File: config.mk
export PLATFORM = asap7
export DESIGN_NAME = alu_rsv_station
export DESIGN_NICKNAME = d
export VERILOG_FILES = /design/src/rtl/alu_rsv_station_pkg.sv /design/src/rtl/alu_rsv_station_age_select.sv /design/src/rtl/alu_rsv_station.sv
export SDC_FILE = /design/constraint.sdc
export NUM_CORES = 1
export LEC_CHECK = 0
export BUFFER_PORTS_ARGS = -buffer_cell BUFx2_ASAP7_75t_R
export CAP_MARGIN = 25
export CORE_MARGIN = 2.5
export CORE_UTILIZATION = 48
export CORNER = BC
export DETAILED_ROUTE_END_ITERATION = 8
export PLACE_DENSITY = 0.65
export SYNTH_ARGS = -nofsm -noshare
export SYNTH_HDL_FRONTEND = slang
export SYNTH_SLANG_ARGS = --single-unit
File: constraint.sdc
# times in ps, capacitances in fF
create_clock -name clk -period 315 [get_ports clk]
set_input_delay 47.25 -clock clk [delete_from_list [all_inputs] [get_ports clk]]
set_output_delay 47.25 -clock clk [all_outputs]
set_load 1 [all_outputs]
File: src/rtl/alu_rsv_station_pkg.sv
// Shared out-of-order types for the ALU reservation station: physical tag widths,
// ALU opcodes and the renamed-op entry record carried from dispatch to issue.
package alu_rsv_station_pkg;

  localparam int PHYS_REG_BITS = 6;
  localparam int ROB_BITS      = 5;
  localparam int XLEN          = 32;

  typedef enum logic [3:0] {
    ALU_ADD, ALU_SUB, ALU_AND, ALU_OR, ALU_XOR,
    ALU_SLL, ALU_SRL, ALU_SRA, ALU_SLT, ALU_SLTU
  } alu_op_e;

  typedef struct packed {
    logic [PHYS_REG_BITS-1:0] prs1;
    logic [PHYS_REG_BITS-1:0] prs2;
    logic                     prs1_ready;
    logic                     prs2_ready;
    logic [PHYS_REG_BITS-1:0] prd;
    logic [ROB_BITS-1:0]      rob_tag;
    alu_op_e                  alu_op;
    logic                     alu_src;    // 1: second operand is the immediate
    logic [XLEN-1:0]          immediate;
    logic                     reg_write;
  } rs_entry_t;

  // An immediate-form op never waits on prs2.
  function automatic logic entry_ready(input rs_entry_t e);
    return e.prs1_ready && (e.prs2_ready || e.alu_src);
  endfunction

endpackage

File: src/rtl/alu_rsv_station_age_select.sv
// Age matrix plus oldest-eligible picker. age_q[i][j]=1 means entry i is younger
// than entry j; the grant is the eligible entry with no older eligible peer.
module rs_age_select #(
  parameter int RS_SIZE = 4
) (
  input  logic               clk,
  input  logic               rst,
  input  logic [RS_SIZE-1:0] valid,
  input  logic [RS_SIZE-1:0] alloc_oh,
  input  logic [RS_SIZE-1:0] eligible,
  output logic [RS_SIZE-1:0] grant_oh
);

  logic [RS_SIZE-1:0][RS_SIZE-1:0] age_q, age_d;

  // A new entry is younger than every currently valid one and older than none.
  always_comb begin
    age_d = age_q;
    for (int i = 0; i < RS_SIZE; i++) begin
      if (alloc_oh[i]) begin
        for (int j = 0; j < RS_SIZE; j++) begin
          age_d[i][j] = valid[j] && (j != i);
          age_d[j][i] = 1'b0;
        end
      end
    end
  end

  always_comb begin
    grant_oh = '0;
    for (int i = 0; i < RS_SIZE; i++)
      grant_oh[i] = eligible[i] && !(|(age_q[i] & eligible));
  end

  always_ff @(posedge clk) begin
    if (rst) age_q <= '0;
    else     age_q <= age_d;
  end

endmodule

File: src/rtl/alu_rsv_station.sv
// Reservation station for the single-cycle ALU: buffers renamed ops, wakes operands
// from writeback broadcasts, and issues the oldest ready op each cycle.
module alu_rsv_station
  import alu_rsv_station_pkg::*;
#(
  parameter int RS_SIZE = 4,
  parameter int NUM_WB  = 2
) (
  input  logic                                  clk,
  input  logic                                  rst,
  input  logic                                  dispatch_valid,
  input  rs_entry_t                             dispatch_entry,
  output logic                                  dispatch_ready,
  input  logic [NUM_WB-1:0]                     wb_en,
  input  logic [NUM_WB-1:0][PHYS_REG_BITS-1:0]  wb_prd,
  input  logic                                  fu_ready,
  output logic                                  issue_en,
  output rs_entry_t                             issue_entry,
  output logic [$clog2(RS_SIZE+1)-1:0]          occupancy,
  input  logic                                  flush
);

  localparam int OCC_W = $clog2(RS_SIZE+1);

  logic [RS_SIZE-1:0] valid_q, valid_d;
  rs_entry_t          entry_q [RS_SIZE];
  rs_entry_t          entry_d [RS_SIZE];
  logic [OCC_W-1:0]   occ_q, occ_d;

  logic [RS_SIZE-1:0] free_oh, alloc_oh, eligible, grant_oh, issue_oh;
  logic               dispatch_fire;
  rs_entry_t          disp_entry;

  function automatic logic wb_hit(input logic [PHYS_REG_BITS-1:0] tag,
                                  input logic [NUM_WB-1:0] en,
                                  input logic [NUM_WB-1:0][PHYS_REG_BITS-1:0] prd);
    logic hit;
    hit = 1'b0;
    for (int p = 0; p < NUM_WB; p++)
      if (en[p] && prd[p] == tag) hit = 1'b1;
    return hit;
  endfunction

  // Lowest clear bit of valid_q.
  assign free_oh        = ~valid_q & (valid_q + RS_SIZE'(1));
  assign dispatch_ready = |free_oh;
  assign dispatch_fire  = dispatch_valid && dispatch_ready && !flush;
  assign alloc_oh       = dispatch_fire ? free_oh : '0;

  always_comb begin
    eligible = '0;
    for (int i = 0; i < RS_SIZE; i++)
      eligible[i] = valid_q[i] && entry_ready(entry_q[i]);
  end

  rs_age_select #(.RS_SIZE(RS_SIZE)) u_age (
    .clk      (clk),
    .rst      (rst),
    .valid    (valid_q),
    .alloc_oh (alloc_oh),
    .eligible (eligible),
    .grant_oh (grant_oh)
  );

  assign issue_en  = fu_ready && |eligible;
  assign issue_oh  = issue_en ? grant_oh : '0;
  assign occupancy = occ_q;

  always_comb begin
    issue_entry = '0;
    for (int i = 0; i < RS_SIZE; i++)
      if (grant_oh[i]) issue_entry = entry_q[i];
  end

  // Operands produced in the dispatch cycle are captured as already ready.
  always_comb begin
    disp_entry = dispatch_entry;
    if (wb_hit(dispatch_entry.prs1, wb_en, wb_prd)) disp_entry.prs1_ready = 1'b1;
    if (wb_hit(dispatch_entry.prs2, wb_en, wb_prd)) disp_entry.prs2_ready = 1'b1;
  end

  always_comb begin
    valid_d = (valid_q & ~issue_oh) | alloc_oh;
    occ_d   = occ_q + OCC_W'(dispatch_fire) - OCC_W'(issue_en);
    for (int i = 0; i < RS_SIZE; i++) begin
      entry_d[i] = entry_q[i];
      if (wb_hit(entry_q[i].prs1, wb_en, wb_prd)) entry_d[i].prs1_ready = 1'b1;
      if (wb_hit(entry_q[i].prs2, wb_en, wb_prd)) entry_d[i].prs2_ready = 1'b1;
      if (alloc_oh[i]) entry_d[i] = disp_entry;
    end
    if (flush) begin
      valid_d = '0;
      occ_d   = '0;
    end
  end

  always_ff @(posedge clk) begin
    if (rst) begin
      valid_q <= '0;
      occ_q   <= '0;
    end else begin
      valid_q <= valid_d;
      occ_q   <= occ_d;
    end
  end

  // Payload needs no reset; valid_q qualifies it.
  always_ff @(posedge clk) begin
    for (int i = 0; i < RS_SIZE; i++) entry_q[i] <= entry_d[i];
  end

endmodule

==> results of run 1 <==
repair_timing:
action                                  CTS  global route
cloned                                    2             2
endpoints found under the hold margin   194            29
pin swaps                                 4             7
gates resized for setup                  92             8
hold buffers                             65            16
setup buffers                            22             5
endpoints found under the setup margin   63            63
path summary, 6_finish.rpt:
check	to	slack, ps	cells after the start
worst max-delay path	issue_entry[11]	-24	8
worst min register to register	u_age.age_q[9]	44	1
worst max register to register	occupancy[2]	13	12
worst min-delay path	entry_q[3][29]	4	3
metrics by stage:
| step | cells | cell area, um2 | setup WS (ps) |
|---|---|---|---|
| final | 1855 | 226 | -23.6 |
| after global routing | 1855 | 226 | -35.4 |
| after CTS | 1832 | 224 | -23.1 |
| after detailed placement | 1685 | 206 | 17.7 |
| after global placement | 1685 | 206 | 21.9 |
| after floorplan | 1466 | 196 | 36.6 |
logic make-up (layout without fill, tap and decap cells):
logic type	count (synthesis)	after routing	share of synthesized area [%]
xor+xnor	122	122	10.0
simple gates	341	341	15.8
fa+ha+maj	1	1	0.104
flops	271	271	40.4
compound gates	474	474	25.9
buf+inv	257	498	7.85
per-layer routing:
metal	vias to the layer above	track usage, %
M2	7630	20.2
M7	-	0
M5	2	2.42
M3	842	17.3
M6	0	0
M1	5399	-
M4	154	3.39
power groups by stage:
stage | clock network (mW) | logic (mW) | registers (mW)
3_3_place_gp | 0 | 0.622 | 1.74
3_5_place_dp | 0 | 0.623 | 1.74
2_1_floorplan | 0 | 0.541 | 1.72
5_1_grt | 1.16 | 0.717 | 1.71
4_1_cts | 1.12 | 0.676 | 1.70
6_report | 1.11 | 0.687 | 1.70
tightest hold or removal path, cell delays in order:
cell	delay [ps]
BUFx2	10
BUFx2	15
AO21x1	15
area by class of cell:
| type | count | area [um2] | area share, % |
|---|---|---|---|
| well taps | 148 | 4.32 | 1.91 |
| flip-flops and latches | 271 | 79.1 | 35.0 |
| multi-input cells | 938 | 102 | 45.1 |
| clock buffers | 56 | 8.14 | 3.60 |
| repair buffers | 297 | 26.2 | 11.6 |
| inverters | 143 | 6.25 | 2.77 |
| clock inverters | 2 | 0.146 | 0.0645 |
flip-flops by register name, indices dropped and copies added, names as in the netlist:
register and flops:
entry_q 252, u_age.age_q 12, valid_q 4, occupancy 3
cell usage after synthesis, drive strengths merged, types with 10 or more instances:
cell type / number
NOR2: 129
XOR2: 96
OR4: 14
AND2: 131
AND4: 41
NAND2: 10
OAI21: 62
XNOR2: 26
DFFHQN: 271
AO222: 62
OA21: 18
BUF: 114
INV: 143
AO21: 307
==> out/qor.txt, run 1 <==
Path class of the lowest-slack min-delay path -> in -> reg
Deepest clock path buffer count -> 3
Launching element of the worst setup path -> entry_q[1][49]
Internal power component -> 2.60 mW
Mean area per synthesized cell -> 0.133 um2
Number of I/O port buffers -> 149
Area fraction of the dominant cell type after synthesis -> 40.4%
Clock insertion delay at the later pin of the skew report -> 73 ps
Post-route minimum period -> 339 ps
Max cap viols -> 0
Syn Std Cell Area -> 196 um2
Crit Path Class -> reg -> out
M2 Wirelength -> 1910 um
Primary flip-flop cell chosen by synthesis mapping -> DFFHQNx1
Buffers plus inverters on the worst setup path -> 3
Actual transition at the worst max-transition pin -> 117 ps
Chip Width -> 25.2 um
Launch instance of the worst min-delay path -> dispatch_entry[29]
Cells along the critical path -> AO211x2, OA22x2, OA211x2, AOI211x1, BUFx3, BUFx4f, AO222x2, BUFx3
Overall power consumption -> 3.49 mW
Synthesized netlist cell count -> 1,466
Final number of max-transition violations -> 0
Arrival time at the worst endpoint -> 291 ps
Worst reg2reg startpoint -> valid_q[1]
Library cell appearing most often on the critical path -> BUFx3
Finished Core Util -> 56.1%
Hpwl dp -> 3180 um
Final-layout fill cell count -> 2,133
Violated checks -> setup timing
Worst hold margin -> 3.88 ps
Weighted congestion reported at the end of routability-driven placement -> 0.564
Clock skew -> 5.35 ps
Count of routing violations after the opening detailed-route iteration -> 349
Relative slew slack -> 63.5%
Total via count after detailed routing -> 14,027
Clock network power share -> 31.7%
Number of vias per cell after detailed routing -> 7.56
Net count reported at finish -> 1,768
Commonest non-fill, non-tap cells in the layout -> 307 x AO21x1, 268 x DFFHQNx1, 174 x BUFx2
Max Fclk -> 2.95 GHz
Power density relative to cell area -> 15,500 nW/um2
TritonCTS buffer count -> 34
Result of the run -> complete, but fails checks
Global-route wire length before repair -> 7250 um
Final-layout setup total negative slack -> -1317 ps
Routed length on M3 -> 2240 um
Number of detailed-routing iterations run before antenna repair -> 4
Yosys warns -> 1
Antenna diode count -> 0
Clock slew at reported path FFs -> 12 ps
Total M4 wirelength after detailed routing -> 522 um
Final worst slack -> -23.6 ps
Proportion of power drawn by combinational gates -> 19.7%
GRT Resource Usage Total -> 8.88%
Cell variety after synth -> 30
H-tree lvl count -> 2
Total Die Area -> 634 um2
Clock tree from TritonCTS -> done
Count of boundary I/O pins -> 150
Routed wire length per instance -> 2.61 um
Most common library cell in the layout ignoring fill and taps -> AO21x1
Pleak -> 156 nW
Pin count of the biggest net entering global routing -> 52
Switching share of power -> 25.6%
Critical path's top delay family -> compound AO/OA/AOI/OAI gates
Count of final setup violators -> 62
Critical path launch point type -> flop
Core area -> 402 um2
Area contributors post-synth -> DFFHQNx1 40%, AO21x1 14%, XOR2x2 7.9%, AND2x2 5.9%, NOR2x1 5.8%
Flop pwr share -> 48.6%
Critical-path maximum fanout -> 11
Slowest cell on the critical path -> DFFHQNx1
Worst supply voltage drop on vdd -> 0.00440 V
Buffer cell driving the clock tree root -> BUFx4
Chip height -> 25.2 um
Initial Utilization -> 48.6%
RSZ-0062 raised after global routing -> yes
Yosys reg bits -> 271
Routed Wire Length -> 4850 um
Post-synthesis net count -> 1,549
Net load switching power -> 0.895 mW
Final Hold Fails -> 0
CP peak stage delay -> 46 ps
ANT nets after route -> 0
Async S/R FF share, synth -> 0%
Kind of capture point of the worst setup path -> output pin
Critical path data required time -> 268 ps
Number of global-route vias before repair -> 12,612
# DRC -> 0
Clock Sinks -> 271
Proportion of synthesized chip area in sequential cells -> 40.4%
Global-route congestion overflow total -> 0
Largest area contributor in the netlist -> DFFHQNx1
Share of layout cells above drive strength 1 -> 41.7%
Final worst-path cycle share -> 107%
Growth of design area from synthesis to finish -> 15.5%
Placement Rows -> 74
Note: power is estimated with default switching activity, not from simulation.
==> inputs of run 2 (changes only) <==
Settings changed: CORE_UTILIZATION 48 to 45, PLACE_DENSITY 0.65 to 0.71.
==> run 2 against run 1 <==
  * The flow still finishes with violations (setup timing)
  * Design area fell by 1.2%
  * Sequential power is essentially flat
  * Clock power is 5% lower
  * Via count decreased by 1.0%
  * Critical path depth decreased by 1
  * Critical path type unchanged
  * Largest power group unchanged
==> out/qor.txt, run 2 (synthesis gave the netlist of run 1 again) <==
Total Die Area -> 668 um2 (+5.3%)
Worst supply voltage drop on vdd -> 0.00508 V (+15%)
Clock skew -> 5.01 ps (-0.343 ps)
Hold path endpoint -> entry_q[0][42]
Crit Path Class -> reg -> out
Routed wire length per instance -> 2.61 um (-0.17%)
Final Hold Fails -> 0 (unchanged)
Buffer cell driving the clock tree root -> BUFx4
Setup slack of the most critical reg-to-reg path -> 37 ps (+24 ps)
Result of the run -> complete, but fails checks
Path class of the lowest-slack min-delay path -> in -> reg
Critical-path maximum fanout -> 40 (+29)
Register-to-Register Path Depth -> 10 (-2)
Buffers plus inverters on the worst setup path -> 2 (-1)
Post-route minimum period -> 342 ps (+3.04 ps)
Final worst-path cycle share -> 108% (+0.96 points)
Max cap viols -> 0 (unchanged)
Arrival time at the worst endpoint -> 294 ps (+3 ps)
# DRC -> 0 (unchanged)
Antenna diode count -> 0 (unchanged)
Post-placement cell area -> 205 um2 (-0.47%)
Routed Wire Length -> 4790 um (-1.1%)
Top register by number of flip-flops -> entry_q
GRT Resource Usage Total -> 8.25% (-0.63 points)
Clock tree from TritonCTS -> done
Critical path data required time -> 268 ps (about the same)
Chip Width -> 25.8 um (+2.6%)
H-tree lvl count -> 2 (unchanged)
Cells along the critical path -> AO211x2, OA22x2, BUFx6f, AO21x1, OAI21x1, AO222x2, BUFx3
Kind of capture point of the worst setup path -> output pin
Worst hold margin -> 4.79 ps (+0.910 ps)
Total via count after detailed routing -> 13,882 (-1.0%)
Max Fclk -> 2.93 GHz (-0.89%)
Critical path launch point type -> flop
Number of cells in the design after placement -> 1,680 (-0.30%)
CP peak stage delay -> 44 ps (-2 ps)
TritonCTS buffer count -> 34 (unchanged)
Clock slew at reported path FFs -> 12 ps (about the same)
Largest registers -> entry_q (252), u_age.age_q (12), valid_q (4)
Number of detailed-routing iterations run before antenna repair -> 4 (unchanged)
Placement Rows -> 76 (+2.7%)
Critical path's top delay family -> compound AO/OA/AOI/OAI gates
RSZ-0062 raised after global routing -> yes
Global-route congestion overflow total -> 0 (unchanged)
Share of layout cells above drive strength 1 -> 40.8% (-0.88 points)
Deepest clock path buffer count -> 3 (unchanged)
Growth of design area from synthesis to finish -> 14.1%
Count of final setup violators -> 62 (unchanged)
Power density relative to cell area -> 15,400 nW/um2 (-0.26%)
Hpwl dp -> 3060 um (-3.9%)
M2 Wirelength -> 1880 um (-1.6%)
Number of cells in the finished layout apart from fillers -> 1,837 (-0.97%)
Count of boundary I/O pins -> 150 (unchanged)
Most common library cell in the layout ignoring fill and taps -> AO21x1
Flip-flop count of the largest register after layout -> 252 (unchanged)
Number of I/O port buffers -> 149 (unchanged)
Relative slew slack -> 68.6% (+5.1 points)
Global-route wire length before repair -> 7140 um (-1.5%)
Actual transition at the worst max-transition pin -> 101 ps (-16.2 ps)
ANT nets after route -> 0 (unchanged)
Worst Hold Path Cells -> 3 (unchanged)
Post-route cell area -> 223 um2 (-1.2%)
Final number of max-transition violations -> 0 (unchanged)
Commonest non-fill, non-tap cells in the layout -> 307 x AO21x1, 268 x DFFHQNx1, 177 x BUFx2
Number of global-route vias before repair -> 12,751 (+1.1%)
Net count reported at finish -> 1,748 (-1.1%)
Total M4 wirelength after detailed routing -> 563 um (+7.9%)
Violated checks -> setup timing
Clock Sinks -> 271 (unchanged)
Worst reg2reg startpoint -> valid_q[1]
Routed length on M3 -> 2210 um (-1.1%)
Number of vias per cell after detailed routing -> 7.56 (about the same)
Core area -> 427 um2 (+6.0%)
Weighted congestion reported at the end of routability-driven placement -> 0.546 (-3.2%)
FF-to-FF End -> occupancy[2]
Final worst slack -> -26.6 ps (-3.04 ps)
Pin count of the biggest net entering global routing -> 65 (+25%)
Launch instance of the worst min-delay path -> dispatch_entry[42]
Pleak -> 152 nW (-2.6%)
Chip height -> 25.8 um (+2.6%)
Initial Utilization -> 45.9% (-2.8 points)
Count of routing violations after the opening detailed-route iteration -> 339 (-2.9%)
Clock insertion delay at the later pin of the skew report -> 72 ps (about the same)
Slowest cell on the critical path -> DFFHQNx1
[run 2: final cells by class]
type | instances | area (um2)
clock buffers | 54 | 7.57
clock inverters | 2 | 0.394
multi-input cells | 938 | 102
inverters | 143 | 6.25
well taps | 152 | 4.43
repair buffers | 277 | 23.8
fillers | 2095 | 203
flip-flops and latches | 271 | 79.1
[run 2: worst max-delay path by stage]
stage	startpoint	end	slack, ps	cells after the start
after CTS	entry_q[1][49]	issue_entry[32]	-24	8
after global routing	entry_q[1][49]	issue_entry[1]	-37	8
final	entry_q[2][49]	issue_entry[34]	-27	7
after global placement	valid_q[1]	issue_entry[44]	37	7
after detailed placement	valid_q[1]	issue_entry[47]	35	7
after floorplan	valid_q[0]	issue_entry[10]	37	7
[run 2: per-layer routing]
metal / share of wire, % / global-route usage [%]
M2: 39 / 18.9
M3: 46 / 16.1
M4: 12 / 3.49
M5: 2.9 / 1.71
M6: 0 / 0
M7: 0 / 0
[run 2: what timing repair did]
action,in CTS,in global routing
resized for setup,58,41
endpoints found under the hold margin,190,31
setup buffers,17,1
pin swaps,10,6
cloned,3,3
endpoints found under the setup margin,63,63
hold buffers,63,14
[run 2: worst min-delay path: stages]
cell	delay [ps]
BUFx2	10
BUFx2	14
AO21x1	15
[run 2: power by group]
part | total [mW] | internal (mW) | switching (mW)
Sequential | 1.70 | 1.55 | 0.153
Clock | 1.06 | 0.584 | 0.477
Combinational | 0.682 | 0.421 | 0.261
Total | 3.44 | 2.55 | 0.890
[run 2: stage by stage]
stage / utilization [%] / total power, mW / setup WS, ps / setup TNS [ps]
after floorplan: - / 2.26 / 36.6 / 0
after CTS: 51.8 / 3.44 / -24.0 / -1321
after global placement: 48.1 / 2.35 / 37.4 / 0
after global routing: 52.3 / 3.53 / -37.2 / -2014
after detailed placement: 48.1 / 2.36 / 35.5 / 0
final: 52.3 / 3.44 / -26.6 / -1285
==> inputs of run 3 (changes only) <==
Settings changed: PLACE_DENSITY 0.71 to 0.74.
Clock period 315 ps to 280 ps, I/O delays scaled along.
==> run 3 against run 2 <==
  * The flow still finishes with violations (setup timing)
  * Design area increased by 2.4%
  * Register-to-register slack got worse by 17 ps
  * Total power rose by 16%
  * Clock power rose by 23%
==> out/qor.txt, run 3 (synthesis gave the netlist of run 1 again) <==
Net load switching power -> 1.01 mW (+14%)
Final number of max-transition violations -> 0 (unchanged)
Number of I/O port buffers -> 149 (unchanged)
Pre-CTS setup slack -> 12.4 ps (-23.1 ps)
Total via count after detailed routing -> 14,223 (+2.5%)
Post-route cell area -> 229 um2 (+2.4%)
Actual transition at the worst max-transition pin -> 90.7 ps (-9.86 ps)
ANT nets after route -> 0 (unchanged)
Weighted congestion reported at the end of routability-driven placement -> 0.554 (+1.6%)
Clock Sinks -> 271 (unchanged)
Number of detailed-routing iterations run before antenna repair -> 4 (unchanged)
Slowest cell on the critical path -> DFFHQNx1
Power density relative to cell area -> 17,500 nW/um2 (+13%)
Clock tree from TritonCTS -> done
Chip height -> 25.8 um (unchanged)
Clock network power share -> 32.5% (+1.7 points)
Switching share of power -> 25.3% (-0.55 points)
Hpwl dp -> 3200 um (+4.8%)
Clock slew at reported path FFs -> 12 ps (about the same)
Total M4 wirelength after detailed routing -> 609 um (+8.2%)
M2 Wirelength -> 1800 um (-4.0%)
Proportion of power drawn by combinational gates -> 19.7% (about the same)
Final-layout setup total negative slack -> -3070 ps (-1785 ps)
Growth of design area from synthesis to finish -> 16.9%
Routed length on M3 -> 2340 um (+5.7%)
Top register by number of flip-flops -> entry_q
Flop pwr share -> 47.8% (-1.6 points)
Number of global-route vias before repair -> 13,351 (+4.7%)
Critical-path maximum fanout -> 14 (-65%)
Critical path data required time -> 238 ps (-30 ps)
Routed wire length per instance -> 2.60 um (-0.48%)
Post-route minimum period -> 334 ps
Pin count of the biggest net entering global routing -> 65 (unchanged)
Violated checks -> setup timing
Max cap viols -> 0 (unchanged)
Initial Utilization -> 45.9% (unchanged)
Core area -> 427 um2 (unchanged)
Final-layout fill cell count -> 2,104 (+0.43%)
Clock insertion delay at the later pin of the skew report -> 72 ps (about the same)
Clock skew -> 5.08 ps (+0.0692 ps)
Net count reported at finish -> 1,804 (+3.2%)
Count of routing violations after the opening detailed-route iteration -> 265 (-22%)
Max Fclk -> 2.99 GHz
Internal power component -> 2.98 mW (+17%)
CP peak stage delay -> 44 ps (about the same)
Global-route congestion overflow total -> 0 (unchanged)
Arrival time at the worst endpoint -> 292 ps (-2 ps)
Routed Wire Length -> 4920 um (+2.7%)
Number of cells in the design after placement -> 1,692 (+0.71%)
Path class of the lowest-slack min-delay path -> in -> reg
Chip Width -> 25.8 um (unchanged)
Number of cells in the finished layout apart from fillers -> 1,896 (+3.2%)
Flip-flop count of the largest register after layout -> 252 (unchanged)
RSZ-0062 raised after global routing -> yes
Placement Rows -> 76 (unchanged)
Kind of capture point of the worst setup path -> output pin
Crit Path Class -> reg -> out
Pleak -> 158 nW (+4.0%)
Final worst-path cycle share -> 119%
Result of the run -> complete, but fails checks
Number of vias per cell after detailed routing -> 7.50 (-0.73%)
Relative slew slack -> 71.6% (+3.1 points)
Register cell area after layout -> 79.0 um2 (about the same)
Commonest non-fill, non-tap cells in the layout -> 307 x AO21x1, 270 x DFFHQNx1, 247 x BUFx2
Area of the multi-input gates -> 102 um2 (about the same)
Post-placement cell area -> 207 um2 (+0.82%)
Count of boundary I/O pins -> 150 (unchanged)
Critical path launch point type -> flop
Total Die Area -> 668 um2 (unchanged)
Share of layout cells above drive strength 1 -> 42.7% (+1.9 points)
Cells along the critical path -> AO211x2, OA22x2, OA211x2, AOI211x1, BUFx6f, BUFx12f, AO222x2, BUFx3
Largest registers -> entry_q (252), u_age.age_q (12), valid_q (4)
Finished Core Util -> 53.6% (+1.3 points)
H-tree lvl count -> 2 (unchanged)
Final Hold Fails -> 0 (unchanged)
Worst supply voltage drop on vdd -> 0.00647 V (+27%)
Count of final setup violators -> 63 (+1.6%)
TritonCTS buffer count -> 34 (unchanged)
Deepest clock path buffer count -> 3 (unchanged)
Antenna diode count -> 0 (unchanged)
Top sig layer -> M5
Most common library cell in the layout ignoring fill and taps -> AO21x1
Global-route wire length before repair -> 7430 um (+4.0%)
Buffer cell driving the clock tree root -> BUFx4
GRT Resource Usage Total -> 8.60% (+0.36 points)
Final worst slack -> -54.1 ps (-27.5 ps)
# DRC -> 0 (unchanged)
-- run 3: cell count changes in the layout (fill, tap and decap cells not counted), moves of 2 or more --
cell	delta
BUFx6f	+7
BUFx12	+5
BUFx4f	-2
DFFHQNx2	-2
DFFHQNx1	+2
BUFx8	-2
BUFx3	-21
BUFx16f	+3
BUFx2	+70
-- run 3: final timing paths --
| check | to | startpoint | slack [ps] | cells after the start |
|---|---|---|---|---|
| setup / recovery | issue_entry[43] | entry_q[1][49] | -54 | 8 |
| hold / removal | entry_q[3][56] | dispatch_entry[56] | 4 | 3 |
| setup reg to reg | occupancy[2] | valid_q[2] | 20 | 10 |
| hold reg to reg | u_age.age_q[9] | u_age.age_q[9] | 41 | 1 |
-- run 3: power groups by stage --
stage	Sequential (mW)	Combinational, mW	Clock [mW]
final	1.91	0.785	1.30
after global placement	1.95	0.701	0
after CTS	1.91	0.783	1.31
after detailed placement	1.96	0.707	0
after floorplan	1.94	0.608	0
after global routing	1.92	0.819	1.36
-- run 3: worst max-delay path, delay by kind of cell, from the launching register on --
| family | cells | cell delay, ps |
|---|---|---|
| compound gates | 5 | 115 |
| buf+inv | 3 | 48 |
| flops | 1 | 44 |
-- run 3: layer usage --
| metal | vias to the layer above | track usage [%] |
|---|---|---|
| M1 | 5473 | - |
| M7 | - | 0 |
| M6 | 0 | 0 |
| M2 | 7715 | 19.2 |
| M3 | 898 | 17.4 |
| M4 | 137 | 3.20 |
| M5 | 0 | 1.99 |
-- run 3: layout make-up --
type	count	share of cell area, %
clock buffer	57	3.72
clock inverter	2	0.0638
timing repair buffer	333	12.6
tap	152	1.94
inverter	143	2.74
sequential	271	34.6
multi-input combinational	938	44.4
-- run 3: per-stage QoR --
stage | power [mW] | hold WS (ps)
floorplan | 2.55 | 38.8
global placement | 2.65 | 42.9
detailed placement | 2.66 | 41.4
CTS | 4.01 | 0.179
global route | 4.10 | 0.329
finish | 3.99 | 3.96
-- run 3: timing repair --
| action | CTS | global route |
|---|---|---|
| pin swaps | 11 | 12 |
| resized for setup | 49 | 1 |
| endpoints found under the hold margin | 242 | 10 |
| setup buffers | 17 | 1 |
| endpoints found under the setup margin | 63 | 63 |
| gates cloned | 5 | 1 |
| hold buffers | 117 | 4 |
